--- src/rtl/rf_pkg.sv ---
// rtl/rf_pkg.sv - shared widths, request type and arbiter states for rf writeback scheduling
package rf_pkg;

  localparam int DATA_W = 32;
  localparam int ADDR_W = 5;
  localparam int NREGS  = 32;

  localparam logic [ADDR_W-1:0] REG_ZERO = '0;

  typedef struct packed {
    logic              valid;
    logic [ADDR_W-1:0] addr;
    logic [DATA_W-1:0] data;
  } wb_req_t;

  typedef enum logic {
    LAST0 = 1'b0,
    LAST1 = 1'b1
  } arb_state_t;

endpackage

--- src/rtl/rf_rr_arb2.sv ---
// rtl/rf_rr_arb2.sv - two-way round-robin arbiter for the register-file write port
module rf_rr_arb2 (
  input  logic       clk,
  input  logic       rst,
  input  logic [1:0] i_req,
  output logic [1:0] o_gnt
);
  import rf_pkg::*;

  arb_state_t r_last;
  arb_state_t w_last_nxt;

  // Reset to LAST1 so ch0 wins the first contended cycle.
  always_ff @(posedge clk or negedge rst) begin
    if (!rst) begin
      r_last <= LAST1;
    end else begin
      r_last <= w_last_nxt;
    end
  end

  always_comb begin
    o_gnt      = 2'b00;
    w_last_nxt = r_last;
    case (i_req)
      2'b01: begin
        o_gnt      = 2'b01;
        w_last_nxt = LAST0;
      end
      2'b10: begin
        o_gnt      = 2'b10;
        w_last_nxt = LAST1;
      end
      2'b11: begin
        if (r_last == LAST1) begin
          o_gnt      = 2'b01;
          w_last_nxt = LAST0;
        end else begin
          o_gnt      = 2'b10;
          w_last_nxt = LAST1;
        end
      end
      default: begin
        o_gnt      = 2'b00;
        w_last_nxt = r_last;
      end
    endcase
  end

endmodule

--- src/rtl/rf_wb_scheduler.sv ---
// rtl/rf_wb_scheduler.sv - shares the RF write port between ALU and load writeback,
// and tracks pending writes per register for RAW/WAW hazard detection
module rf_wb_scheduler #(
  parameter int DATA_W = rf_pkg::DATA_W,
  parameter int ADDR_W = rf_pkg::ADDR_W,
  parameter int NREGS  = rf_pkg::NREGS
) (
  input  logic              clk,
  input  logic              rst,
  input  logic              wb0_valid,
  input  logic [ADDR_W-1:0] wb0_addr,
  input  logic [DATA_W-1:0] wb0_data,
  output logic              wb0_ready,
  input  logic              wb1_valid,
  input  logic [ADDR_W-1:0] wb1_addr,
  input  logic [DATA_W-1:0] wb1_data,
  output logic              wb1_ready,
  input  logic              rsv_valid,
  input  logic [ADDR_W-1:0] rsv_addr,
  output logic              rsv_ready,
  input  logic [ADDR_W-1:0] q1_addr,
  input  logic [ADDR_W-1:0] q2_addr,
  output logic              q1_busy,
  output logic              q2_busy,
  output logic [ADDR_W-1:0] rf_a3,
  output logic [DATA_W-1:0] rf_wd3,
  output logic              rf_we3
);
  import rf_pkg::*;

  wb_req_t           w_req0;
  wb_req_t           w_req1;
  wb_req_t           w_sel;
  logic [1:0]        w_gnt;
  logic              w_fire;
  logic              w_rsv_fire;
  logic [NREGS-1:0]  r_busy;
  logic [NREGS-1:0]  w_busy_nxt;
  logic [ADDR_W-1:0] r_a3;
  logic [DATA_W-1:0] r_wd3;
  logic              r_we3;

  assign w_req0 = '{valid: wb0_valid, addr: wb0_addr, data: wb0_data};
  assign w_req1 = '{valid: wb1_valid, addr: wb1_addr, data: wb1_data};

  rf_rr_arb2 u_arb (
    .clk   (clk),
    .rst   (rst),
    .i_req ({w_req1.valid, w_req0.valid}),
    .o_gnt (w_gnt)
  );

  assign wb0_ready = w_gnt[0];
  assign wb1_ready = w_gnt[1];
  // A grant is only ever issued to a valid channel, so any grant is a handshake.
  assign w_fire    = |w_gnt;
  assign w_sel     = w_gnt[1] ? w_req1 : w_req0;

  // A writeback retiring this cycle already frees its register for new readers/producers.
  assign rsv_ready  = !r_busy[rsv_addr] || (rsv_addr == REG_ZERO) ||
                      (w_fire && (w_sel.addr == rsv_addr));
  assign w_rsv_fire = rsv_valid && rsv_ready;

  assign q1_busy = r_busy[q1_addr] && (q1_addr != REG_ZERO) &&
                   !(w_fire && (w_sel.addr == q1_addr));
  assign q2_busy = r_busy[q2_addr] && (q2_addr != REG_ZERO) &&
                   !(w_fire && (w_sel.addr == q2_addr));

  // Set is applied after clear so a new producer supersedes a retiring one.
  always_comb begin
    w_busy_nxt = r_busy;
    if (w_fire) begin
      w_busy_nxt[w_sel.addr] = 1'b0;
    end
    if (w_rsv_fire && (rsv_addr != REG_ZERO)) begin
      w_busy_nxt[rsv_addr] = 1'b1;
    end
    w_busy_nxt[0] = 1'b0;
  end

  always_ff @(posedge clk or negedge rst) begin
    if (!rst) begin
      r_busy <= '0;
    end else begin
      r_busy <= w_busy_nxt;
    end
  end

  always_ff @(posedge clk or negedge rst) begin
    if (!rst) begin
      r_we3 <= 1'b0;
      r_a3  <= '0;
      r_wd3 <= '0;
    end else if (w_fire) begin
      r_we3 <= (w_sel.addr != REG_ZERO);
      r_a3  <= (w_sel.addr != REG_ZERO) ? w_sel.addr : REG_ZERO;
      r_wd3 <= w_sel.data;
    end else begin
      r_we3 <= 1'b0;
    end
  end

  assign rf_a3  = r_a3;
  assign rf_wd3 = r_wd3;
  assign rf_we3 = r_we3;

endmodule

--- config.mk ---
export PLATFORM = ihp-sg13g2
export DESIGN_NAME = rf_wb_scheduler
export DESIGN_NICKNAME = d
export VERILOG_FILES = /design/src/rtl/rf_pkg.sv /design/src/rtl/rf_rr_arb2.sv /design/src/rtl/rf_wb_scheduler.sv
export SDC_FILE = /design/constraint.sdc
export NUM_CORES = 1
export LEC_CHECK = 0
export BUFFER_PORTS_ARGS = -buffer_cell sg13g2_buf_1
export CAP_MARGIN = 0
export CORE_UTILIZATION = 55
export DETAILED_ROUTE_END_ITERATION = 16
export PLACE_DENSITY = 0.82
export SLEW_MARGIN = 30
export SYNTH_ARGS = -nofsm -noshare
export SYNTH_HDL_FRONTEND = slang
export SYNTH_SLANG_ARGS = --single-unit
--- constraint.sdc ---
create_clock -name clk -period 1.8 [get_ports clk]
set_clock_uncertainty 0.1 [all_clocks]
set_input_delay 0.27 -clock clk [delete_from_list [all_inputs] [get_ports clk]]
set_output_delay 0.27 -clock clk [all_outputs]
set_load 0.05 [all_outputs]
After elaboration in Yosys (flattened, before gate mapping)
Cells that the tools add are included.
{"block": "word_totals", "ff_bits": 70, "out_inout_bits": 43, "elab_cells": 62, "in_bits": 94}
{"block": "classes", "reduce_logical": 23, "n_mux": 19, "magnitude_cmp": 6, "n_eq_ne": 6, "bitwise": 3}
{"cell": "$mux W32", "n": 2}
{"cell": "$mux W37", "n": 1}
{"cell": "$and A32 B32 Y32", "n": 1}
{"cell": "$not A32 Y32", "n": 1}
{"cell": "$or A32 B32 Y32", "n": 1}
{"cell": "$lt A5 B6 Y1 const B", "n": 4}
{"cell": "$reduce_bool A5 Y1", "n": 4}
{"cell": "$bmux W1 S5", "n": 3}
{"cell": "$eq A5 B5 Y1", "n": 3}
{"cell": "$logic_and A1 B1 Y1", "n": 11}
{"cell": "$demux W1 S5", "n": 2}
{"cell": "$ge A5 B1 Y1 const B", "n": 2}
{"cell": "$mux W1", "n": 7}
{"cell": "$pmux W2 S3", "n": 1}
{"cell": "$logic_not A5 Y1", "n": 1}
{"cell": "$mux W5", "n": 1}
{"cell": "$eq A2 B2 Y1 const B", "n": 2}
{"cell": "$logic_not A1 Y1", "n": 3}
{"cell": "$pmux W1 S3", "n": 1}
{"cell": "$reduce_bool A3 Y1", "n": 1}
{"cell": "$eq A2 B1 Y1 const B", "n": 1}
{"cell": "$logic_or A1 B1 Y1", "n": 2}
{"cell": "$mux W2", "n": 1}
{"cell": "$reduce_or A2 Y1", "n": 1}

Logic depth before layout (Yosys ltp)
Gate-level depths: netlist (run 1).
{"block": "depth", "depth_word": 12, "ltp_mapped": 11, "depth_no_buf": 7}

Hierarchy
From an unflattened synthesis (run 1), not the netlist that was laid out.
{"block": "unflattened", "cells_unflattened": 533, "hier_area_um2": 8333.5}
{"module": "rf_wb_scheduler", "seq_area_each_um2": 3380.2, "cells_per_inst": 525, "area_each_um2": 8230.0, "n_inst": 1}
{"module": "rf_rr_arb2", "seq_area_each_um2": 49.0, "cells_per_inst": 8, "area_each_um2": 103.4, "n_inst": 1}

Worst setup path after synthesis (run 1)
OpenSTA, ideal clock, no wires.
{"block": "synth_timing", "path_type": "input to output", "start": "input wb1_valid", "end": "output rsv_ready", "path_slack_ns": -0.189, "n_path_buf": 3, "t_required_ns": 1.430, "stages": 7, "arrival_ns": 1.619, "path_cell_list": "buf_2 > a21oi_1 > a22oi_1 > or4_1 > buf_2 > buf_2 > o21ai_1"}
{"block": "synth_between", "word_cells_on_any_way": 9, "cone_classes": "eq/ne: 4; mux: 2; reduce/logical: 3"}
{"element": "start, declared", "line": "rf_wb_scheduler.sv:14", "text": "input logic wb1_valid,"}
{"element": "$eq A2 B2 Y1 / $eq A2 B1 Y1 (equally long branches)", "line": "rf_rr_arb2.sv:25", "text": "case (i_req)"}
{"element": "$pmux W2 S3 *", "line": "rf_rr_arb2.sv:25"}
{"element": "net wb0_ready", "line": "rf_wb_scheduler.sv:13", "text": "output logic wb0_ready,"}
{"element": "$reduce_or A2 Y1 *", "line": "rf_wb_scheduler.sv:56", "text": "assign w_fire = |w_gnt;"}
{"element": "$logic_and A1 B1 Y1 *", "line": "rf_wb_scheduler.sv:61", "text": "(w_fire && (w_sel.addr == rsv_addr));"}
{"element": "$logic_or A1 B1 Y1 *", "line": "rf_wb_scheduler.sv:60", "text": "assign rsv_ready = !r_busy[rsv_addr] || (rsv_addr == REG_ZERO) ||"}
{"element": "end, declared", "line": "rf_wb_scheduler.sv:20", "text": "output logic rsv_ready,"}
The timed path passes the listed nets; every way through them passes the cells marked *.

Final worst setup path (run 1)
{"block": "layout_timing", "start": "register u_arb.r_last", "end": "output q2_busy"}
{"block": "layout_between", "elab_chain_len": 7, "word_cells_on_any_way": 8, "cone_classes": "eq/ne: 1; mux: 3; reduce/logical: 4"}
{"element": "start, declared", "line": "rf_rr_arb2.sv:10", "text": "arb_state_t r_last;"}
{"element": "start signal, assigned", "line": "rf_rr_arb2.sv:18", "text": "r_last <= w_last_nxt;"}
{"element": "$mux W2 *", "line": "rf_rr_arb2.sv:35", "text": "if (r_last == LAST1) begin"}
{"element": "$pmux W2 S3 *", "line": "rf_rr_arb2.sv:25"}
{"element": "$mux W37", "line": "rf_wb_scheduler.sv:57", "text": "assign w_sel = w_gnt[1] ? w_req1 : w_req0;"}
{"element": "$eq A5 B5 Y1", "line": "rf_wb_scheduler.sv:67", "text": "!(w_fire && (w_sel.addr == q2_addr));"}
{"element": "$logic_and A1 B1 Y1 *", "line": "rf_wb_scheduler.sv:67"}
{"element": "$logic_not A1 Y1 *", "line": "rf_wb_scheduler.sv:67"}
{"element": "$logic_and A1 B1 Y1 *", "line": "rf_wb_scheduler.sv:66", "text": "assign q2_busy = r_busy[q2_addr] && (q2_addr != REG_ZERO) &&"}
{"element": "end, declared", "line": "rf_wb_scheduler.sv:24", "text": "output logic q2_busy,"}
Mark *: on every way between the ends. The rest lies on a longest branch, timed or not.

==> results of run 1 <==
-- worst min-delay path: cells and delay by family --
family	cells	cell delay, ns
and+or+nand+nor	1	0.05
AOI/OAI and AO/OA	1	0.05
buffers and inverters	1	0.05
-- power by group --
part,total [W],internal (W),switching (W)
clock,0.00115,0.000687,0.000459
combinational,0.00125,0.000514,0.000737
sequential,0.00268,0.00249,0.000195
-- per-stage QoR --
stage,util [%],instances,cell area (um2),setup TNS (ns)
after detailed placement,64.2,771,10100,-0.113
after floorplan,-,595,8930,-0.213
final,69.3,825,10900,-0.409
after global routing,69.3,825,10900,-0.701
after global placement,64.2,771,10100,0
after CTS,67.9,812,10700,-0.269
-- worst max-delay path by stage --
stage	startpoint	endpoint	slack, ns	cells after the start
final	u_arb.r_last	q2_busy	-0.18	8
after global routing	u_arb.r_last	q2_busy	-0.28	8
after CTS	u_arb.r_last	q2_busy	-0.14	8
after detailed placement	rsv_addr[0]	r_busy[26]	-0.04	9
after global placement	rsv_addr[0]	rsv_ready	0.009	9
after floorplan	rsv_addr[0]	rsv_ready	-0.11	8
-- synthesized netlist by cell type (all sizes together) --
library cell	instances
o21ai	122
nand2	76
dfrbpq	70
buf	56
inv	46
a22oi	37
nand2b	26
a21oi	25
mux2	23
nor2	21
mux4	17
a221oi	12
and2	10
xor2	9
nand3	8
nor2b	8
nor3	5
nand3b	4
and3	3
or3	3
xnor2	3
a21o	2
and4	2
nand4	2
nor4	2
or4	2
or2	1
-- final cells by class --
cell class | count | area share, %
Sequential cell | 70 | 31.3
Clock inverter | 10 | 0.497
Timing Repair Buffer | 259 | 19.2
Inverter | 46 | 2.44
Clock buffer | 17 | 3.58
Multi-Input combinational cell | 423 | 42.9
-- per-layer routing --
metal,track usage (%),vias up,wire (um)
Metal1,-,2614,-
Metal2,29.8,2517,11100
Metal3,18.2,340,10400
Metal4,1.07,10,2080
Metal5,0,-,46
-- sequential cells by signal, summed over array words and instances (netlist names) --
register	cells
rf_wd3	32
rf_we3	1
rf_a3	5
r_busy	31
u_arb.r_last	1
-- repair_timing --
| item | CTS | global route |
|---|---|---|
| pin swaps | 7 | 7 |
| gates resized for setup | 11 | 10 |
| hold buffers | 0 | 4 |
| setup buffers | 14 | 12 |
| hold endpoints to repair | 0 | 4 |
| setup endpoints to repair | 4 | 25 |
-- logic make-up after synthesis --
kind of cell              count (synthesis)
and+or+nand+nor                         173
muxes                                    40
AOI/OAI and AO/OA                       198
buffers and inverters                   102
xor gates and xnor gates                 12
DFF                                      70
==> impl_metrics.toml, run 1 <==
[outcome]
outcome = "finished, violations left"
violations = "max-fanout violations, negative setup slack"

[place]
numPortBuffers = 136
detailed_place_hpwl_um = 18200
place.gp.congestion = 0.528
post-place-ws_ns = -0.0419

[grt]
grt_overflow = 0
grt_max_degree = 17
grt_pass1_vias = 5130
grt_pass1_wl_um = 35800
gr-usage-all-layers_pct = 11.9
antenna_found_initial = 0

[timing]
rsz0062_at_grt = "yes"
drv_fanout = 1
period_minus_slack_ns = 1.98
drv_slew = 0
hold_violations = 0
hold_ws_ns = 0.0210
timing.final.ws_setup_ns = -0.184
worst_pin_slew_ns = 0.275
finalCritPeriodShare_pct = 110
relSlewSlack_pct = 89.0
setup_viol = 3
fmax_ghz = 0.504

[critical_path]
cp_num_buf_inv = 2
reg2reg_setup_slack_ns = 0.10
crit_required_ns = 1.43
cp-start-kind = "register"
worst_r2r_endpoint = "r_busy[26]"
rr_startpoint = "u_arb.r_last"
path_cells = "nor2b_1 > buf_1 > o21ai_1 > a221oi_1 > nor4_2 > nor2b_2 > o21ai_1 > buf_8"
worst_path_most_repeated_cell = "o21ai_1"
slowest_stage = "dfrbpq_2"
reg2reg_depth = 10
max_stage_delay_ns = 0.20
end_kind = "output pin"
path_class = "reg -> out"
arrival_ns = 1.61
crit_fanout = 5
path_delay_family = "compound AO/OA/AOI/OAI gates"

[synth]
synth_top_area_share_pct = 38.7
ys_seq_area_share_pct = 38.7
yosys.area_share.simple_pct = 16.7
syn_nets = 689
synth_comb_area_leader = "compound AO/OA/AOI/OAI gates"
synth_cells = 595
post-synth-top-area-cell = "dfrbpq_1"
netlist_area_mm2 = 0.00887
yosysWarnings = 1
synth_seq_cells = 70
muxShareOfSynthArea_pct = 12.0
synth_cell_types = 35
syn_avg_cell_area_um2 = 14.9
synth_compound_area_share_pct = 21.9
ys_top_cells_by_area = "dfrbpq_1 (39%), o21ai_1 (12%), mux4_1 (7.3%), nand2_1 (6.1%), mux2_1 (4.7%)"
synth_xor_area_share_pct = 1.96

[hold_path]
holdPathStages = 3
hold_end = "rf_wd3[7]"
hp-start = "wb0_data[7]"
hold_class = "in -> reg"

[power]
ir_drop_v = 0.00851
p_total_w = 0.00508
p_leak_nw = 382
power_density_mw_per_mm2 = 464

[die]
rows = 33
pin_count = 137
nWellTaps = 0
chipHeight_um = 162
start_util_pct = 56.1
core-area_mm2 = 0.0158
dieArea_mm2 = 0.0262
dieWidth_um = 162

[final_layout]
syn2layout_area_growth_pct = 23.4
layout_common_cells = "buf_1 (227), o21ai_1 (122), nand2_1 (73), dfrbpq_1 (69), inv_1 (53)"
diodes = 0
fin_nets = 911
ff_latch_area_mm2 = 0.00343
layout-drive-gt1-share_pct = 7.27
layout.cells.most_common = "buf_1"
multiInputGateArea_mm2 = 0.00470
fillers = 725

[clock_tree]
cts_made_buffers = 17
insertion_delay_ns = 0.34
cts_tree = "done"
cts_max_level = 4
clk_pin_slew_ns = 0.04
clockBufferDepth = 2
cts_root_buf = "buf_4"
cts.sinks = 70

[detailed_routing]
detail_route.wl_per_cell_um = 28.6
drt_wl_total_um = 23600
num_vias = 5481
ant_nets = 0
avgViaCountPerCell = 6.64
first_pass_iters = 5
drtIter0Drc = 423
remaining_drc_errors = 0

[job]
cap_violations = 0
No activity file was read; power rests on OpenSTA's default activity.
==> inputs of run 2 (changes only) <==
ABC_AREA = 1   (was not set)
CORE_MARGIN = 25   (was not set)
CTS_CLUSTER_DIAMETER = 50   (was not set)
PLACE_DENSITY = 0.83   (was 0.82)
==> run 2 against run 1 <==
Effect of this change: the run still ends with max-fanout violations, negative setup slack unresolved; clock-buffer cell count unchanged; core utilization up 0.89 points; area after synthesis down 5.7%; non-clock buffer count down 16; largest power group unchanged.
==> impl_metrics.toml, run 2 <==
[timing]
period_minus_slack_ns = 1.87
drv_slew = 0
worst_pin_slew_ns = 0.301
drv_fanout = 1
relSlewSlack_pct = 88.0
rsz0062_at_grt = "yes"
timing.final.ws_setup_ns = -0.0683
finalCritPeriodShare_pct = 104
hold_violations = 0
fmax_ghz = 0.535
setup_viol = 3

[synth]
synth_cells = 648
synth.most_common_cell = "nand2_1"
ys_top_cells_by_area = "dfrbpq_1 (41%), nand2_1 (12%), nand3_1 (11%), o21ai_1 (7.2%), a21oi_1 (5.1%)"
synth_top_area_share_pct = 41.0
syn_avg_cell_area_um2 = 12.9
ys_seq_area_share_pct = 41.0
ys.flop_type = "dfrbpq_1"
synthTopCellsByCount = "nand2_1 (144), nand3_1 (105), dfrbpq_1 (70)"
synth_seq_cells = 70
netlist_area_mm2 = 0.00836
synth_cell_types = 25
syn_nets = 742
post-synth-top-area-cell = "dfrbpq_1"
yosysWarnings = 1

[clock_tree]
cts_root_buf = "buf_4"
cts_made_buffers = 17
cts.sinks = 70
cts_tree = "done"
insertion_delay_ns = 0.34
cts_max_level = 4
clk_pin_slew_ns = 0.03
clockBufferDepth = 2

[job]
cap_violations = 0

[final_layout]
layout.cells.most_common = "buf_1"
fin_nets = 963
diodes = 0
largest_register_ffs = 32
layout_common_cells = "buf_1 (227), nand2_1 (142), nand3_1 (105), dfrbpq_1 (69), o21ai_1 (66)"
syn2layout_area_growth_pct = 24.2
ff_latch_area_mm2 = 0.00343
multiInputGateArea_mm2 = 0.00426
layout-drive-gt1-share_pct = 7.18
fillers = 742
fin_cells = 877

[critical_path]
end_kind = "output pin"
crit_fanout = 8
rr_startpoint = "u_arb.r_last"
path_delay_family = "simple AND/OR/NAND/NOR gates"
path_class = "reg -> out"
arrival_ns = 1.50
path_cells = "inv_4 > nand2_2 > nand2_2 > nand2b_1 > nand2_2 > buf_2 > nand2_2 > o21ai_1 > nor4_2 > a21oi_2 > buf_8"
crit_required_ns = 1.43
cp-startpoint = "u_arb.r_last"
cp-start-kind = "register"
cp_num_buf_inv = 3
slowest_stage = "dfrbpq_2"
max_stage_delay_ns = 0.20
worst_path_most_repeated_cell = "nand2_2"

[detailed_routing]
remaining_drc_errors = 0
drt_wl_total_um = 23500
detail_route.wl_per_cell_um = 26.8
avgViaCountPerCell = 6.42
ant_nets = 0
num_vias = 5633
wl_metal3_um = 9400
wl_metal2_um = 11900
route.metal4.wl_um = 2120
first_pass_iters = 4
drtIter0Drc = 529

[grt]
grt_overflow = 0
gr-usage-all-layers_pct = 10.3
grt_pass1_vias = 5272
grt_max_degree = 17
grt_pass1_wl_um = 36000
antenna_found_initial = 0

[hold_path]
hp-start = "wb0_data[28]"
hold_class = "in -> reg"

[power]
power_density_mw_per_mm2 = 479
ir_drop_v = 0.00553
p_leak_nw = 334

[die]
nWellTaps = 0
chipHeight_um = 173
dieWidth_um = 173
rows = 32
core-area_mm2 = 0.0148
pin_count = 137
dieArea_mm2 = 0.0300
start_util_pct = 56.5

[place]
dp_cells = 823
numPortBuffers = 136
detailed_place_hpwl_um = 18600
post-place-ws_ns = 0.0453
place.gp.congestion = 0.574

[outcome]
violations = "max-fanout violations, negative setup slack"
outcome = "finished, violations left"
## run 2: cell count changes in the layout (fill, tap and decap cells not counted), sizes merged, moves of 9 or more
cell / previous run / this run
nand2b: 26 / 9
nand4: 2 / 28
a22oi: 37 / 3
mux4: 17 / 0
nand3: 8 / 105
a221oi: 12 / 1
nand2: 76 / 158
nor2: 21 / 37
buf: 272 / 257
o21ai: 122 / 66
a21oi: 25 / 47
mux2: 23 / 0
xor2: 9 / 0
## run 2: path summary, 6_finish.rpt
kind,endpoint,depth (start not counted),slack [ns]
worst min-delay path,rf_wd3[28],3,0.02
worst min register to register,rf_a3[1],2,0.19
min in group asynchronous,rf_a3[4],1,0.16
worst max-delay path,q1_busy,11,-0.07
max in group asynchronous,u_arb.r_last,3,0.96
worst max register to register,r_busy[16],16,0.06
## run 2: area by class of cell
cell class,instances,area share [%]
timing repair buffer,243,18.7
multi-input combinational,483,41.0
clock inverter,10,0.524
sequential,70,33.0
inverter,54,3.00
clock buffer,17,3.77
## run 2: logic make-up after synthesis
family                    Yosys count  share of synthesized area, %
AOI/OAI and AO/OA                 118                          13.0
xor gates and xnor gates            6                          1.04
buffers and inverters              95                          8.70
DFF                                70                          41.0
and+or+nand+nor                   359                          36.3
## run 2: repair_timing
item                                    in CTS  in global routing
endpoints found under the hold margin        0                  2
endpoints found under the setup margin       3                  8
gates resized for setup                      7                  8
hold buffers                                 0                  3
setup buffers                               11                 13
pin swaps                                    5                  6
## run 2: power by group
group	switching, W	internal, W
clock network	0.000443	0.000686
registers	0.000176	0.00250
logic	0.000771	0.000408
total	0.00139	0.00359
## run 2: per-stage QoR
step / TNS [ns] / total power [W] / cell area [um2] / hold WS [ns] / util [%]
after floorplan: 0 / 0.00337 / 8360 / 0.173 / -
final: -0.117 / 0.00498 / 10400 / 0.0198 / 70.1
after detailed placement: 0 / 0.00376 / 9620 / 0.185 / 65.0
after global routing: -1.11 / 0.00519 / 10400 / 0.000240 / 70.1
after CTS: -0.0453 / 0.00492 / 10200 / 0.00328 / 68.9
after global placement: 0 / 0.00373 / 9620 / 0.177 / 65.0
## run 2: worst register-to-register path: stages, from the launching register on
cell and delay (ns):
dfrbpq_2 0.20, inv_4 0.03, nand2_2 0.06, nand2_2 0.11, nand2b_1 0.12, buf_1 0.09, nand3_1 0.05, nand2_1 0.08
nor2_2 0.06, nand3_1 0.12, nand2_2 0.07, buf_8 0.09, buf_1 0.08, buf_1 0.10, buf_8 0.09, nand4_1 0.12
nand2_1 0.06
## run 2: metal layers
metal / vias to the layer above / part of all wire (%) / GRT usage [%]
Metal2: 2587 / 51 / 27.3
Metal4: 12 / 9.0 / 0.496
Metal1: 2697 / - / -
Metal3: 337 / 40 / 14.7
Metal5: - / 0.55 / 0.138
==> inputs of run 3 (changes only) <==
CORE_UTILIZATION = 59   (was 55)
PLACE_DENSITY = 0.88   (was 0.83)
clock period = 2.3 ns   (was 1.8 ns; I/O delays follow)
==> run 3 against run 2 <==
Effect of this change: the run ends with max-fanout violations unresolved; total power down 23%; worst setup slack improved by 0.28 ns; combinational power fell by 29%; clock-buffer cell count is the same; clock power decreased by 22%; critical path depth unchanged; sequential cell count did not move; final cell count is 5.0% lower; critical endpoint unchanged; largest power group unchanged.
==> impl_metrics.toml, run 3 (synthesized netlist as in run 2, its figures left out) <==
[detailed_routing]
avgViaCountPerCell = 6.47
ant_nets = 0
wl_metal2_um = 10600
num_vias = 5389
first_pass_iters = 7
drtIter0Drc = 481
detail_route.wl_per_cell_um = 26.8
wl_metal3_um = 9810
route.metal4.wl_um = 1830
remaining_drc_errors = 0
drt_wl_total_um = 22300

[final_layout]
fin_nets = 919
ff_latch_area_mm2 = 0.00343
fillers = 679
multiInputGateArea_mm2 = 0.00421
diodes = 0
largest_register_ffs = 32
layout.cells.most_common = "buf_1"
fin_area_mm2 = 0.00989
layout-drive-gt1-share_pct = 5.16
layout_common_cells = "buf_1 (195), nand2_1 (144), nand3_1 (105), dfrbpq_1 (70), o21ai_1 (66)"
syn2layout_area_growth_pct = 18.3

[die]
nWellTaps = 0
chipHeight_um = 169
pin_count = 137
start_util_pct = 60.2
core-area_mm2 = 0.0139
dieWidth_um = 169
dieArea_mm2 = 0.0286
rows = 31

[grt]
top_usage_layer = "Metal2"
grt_pass1_wl_um = 34700
use_metal4_pct = 0.585
grt_max_degree = 17
grt_overflow = 0
grtUsagemetal2_pct = 27.2
grt_pass1_vias = 5170
antenna_found_initial = 0
gr-usage-all-layers_pct = 10.6
grt.metal3_usage_pct = 16.1

[power]
ir_drop_v = 0.00673
combPwrFrac_pct = 22.0
internal-power_w = 0.00275
sw_frac_of_total_pct = 27.8
power.switching_w = 0.00106
p_leak_nw = 305
power_density_mw_per_mm2 = 386
seqPwrFrac_pct = 54.9
p_clk_share_pct = 23.1

[clock_tree]
clk_pin_slew_ns = 0.03
cts.sinks = 70
cts_tree = "done"
cts_made_buffers = 17
clockBufferDepth = 2
postCtsHoldBufs = 0
insertion_delay_ns = 0.33
cts_max_level = 4
cts_root_buf = "buf_4"
ctsResizeCount = 0
postCtsSetupBuffers = 0

[timing]
drv_slew = 0
drv_fanout = 1
rsz0062_at_grt = "no"
hold_violations = 0
period_minus_slack_ns = 2.09
setup_viol = 0
relSlewSlack_pct = 81.8
fin_tns_setup_ns = 0
finalCritPeriodShare_pct = 90.8
fmax_ghz = 0.479
worst_pin_slew_ns = 0.455

[hold_path]
hold_class = "in -> reg"

[outcome]
violations = "max-fanout violations"
outcome = "finished, violations left"

[critical_path]
reg2reg_setup_slack_ns = 0.47
crit_fanout = 7
max_stage_delay_ns = 0.18
slowest_stage = "dfrbpq_1"
cp-start-kind = "register"
arrival_ns = 1.64
path_class = "reg -> out"
crit_required_ns = 1.86
worst_path_most_repeated_cell = "nand2_2"
end_kind = "output pin"
path_cells = "inv_1 > nand2_2 > buf_1 > nand3_1 > nand2_2 > inv_2 > a22oi_1 > o21ai_1 > nor4_1 > a21oi_1 > buf_8"

[place]
detailed_place_hpwl_um = 18400
place.gp.congestion = 0.583
place_area_mm2 = 0.00945
numPortBuffers = 136

[job]
cap_violations = 0
## run 3: cell types whose count changed in the layout (fill, tap and decap cells not counted), moves of 2 or more
cell / change
buf_1: -32
nor4_1: +2
nor4_2: -2
inv_1: +2
buf_4: -3
nand2_2: -2
buf_2: -4
a21oi_1: +2
inv_4: -2
dlygate4sd3_1: -3
a21oi_2: -2
nand2_1: +2
## run 3: power by group through the flow
| stage | combinational (W) | sequential (W) | clock, W |
|---|---|---|---|
| floorplan | 0.000466 | 0.00217 | 0 |
| CTS | 0.000827 | 0.00209 | 0.000892 |
| global route | 0.000915 | 0.00211 | 0.000947 |
| detailed placement | 0.000822 | 0.00211 | 0 |
| global placement | 0.000796 | 0.00210 | 0 |
| finish | 0.000838 | 0.00209 | 0.000882 |
## run 3: worst max-delay path: cells and delay by family, from the launching register on
family                 cells  cell delay, ns
flip-flops                 1            0.18
buffers and inverters      4            0.41
AND/OR/NAND/NOR            4            0.48
AO/OA/AOI/OAI              3            0.24
## run 3: area by class of cell
type,count,share of cell area (%)
flip-flops and latches,70,34.7
clock buffers,17,3.96
clock inverters,10,0.550
inverters,54,3.04
multi-input cells,483,42.5
repair buffers,199,15.3
## run 3: per-stage QoR
stage                     utilization [%]  hold slack (ns)  setup WS [ns]  cells  total power [W]
final                                71.2            0.104          0.211    833          0.00381
after global routing                 71.2           0.0790         0.0732    833          0.00398
after global placement               68.0            0.178          0.402    806          0.00289
after detailed placement             68.0            0.181          0.337    806          0.00293
after floorplan                         -            0.173          0.511    648          0.00264
after CTS                            71.2           0.0893          0.222    833          0.00381
## run 3: metal layers
metal	vias to the layer above	share of wire, %
Metal5	-	0.24
Metal4	11	8.2
Metal3	319	44
Metal2	2456	48
Metal1	2603	-
## run 3: final timing paths
path | from | to | cells past startpoint
max in group asynchronous | rst | rf_wd3[4] | 3
setup reg to reg | u_arb.r_last | r_busy[28] | 14
min in group asynchronous | rst | rf_wd3[23] | 1
setup / recovery | u_arb.r_last | q1_busy | 11
hold / removal | wb0_data[0] | rf_wd3[0] | 3
hold reg to reg | rf_a3[1] | rf_a3[1] | 2
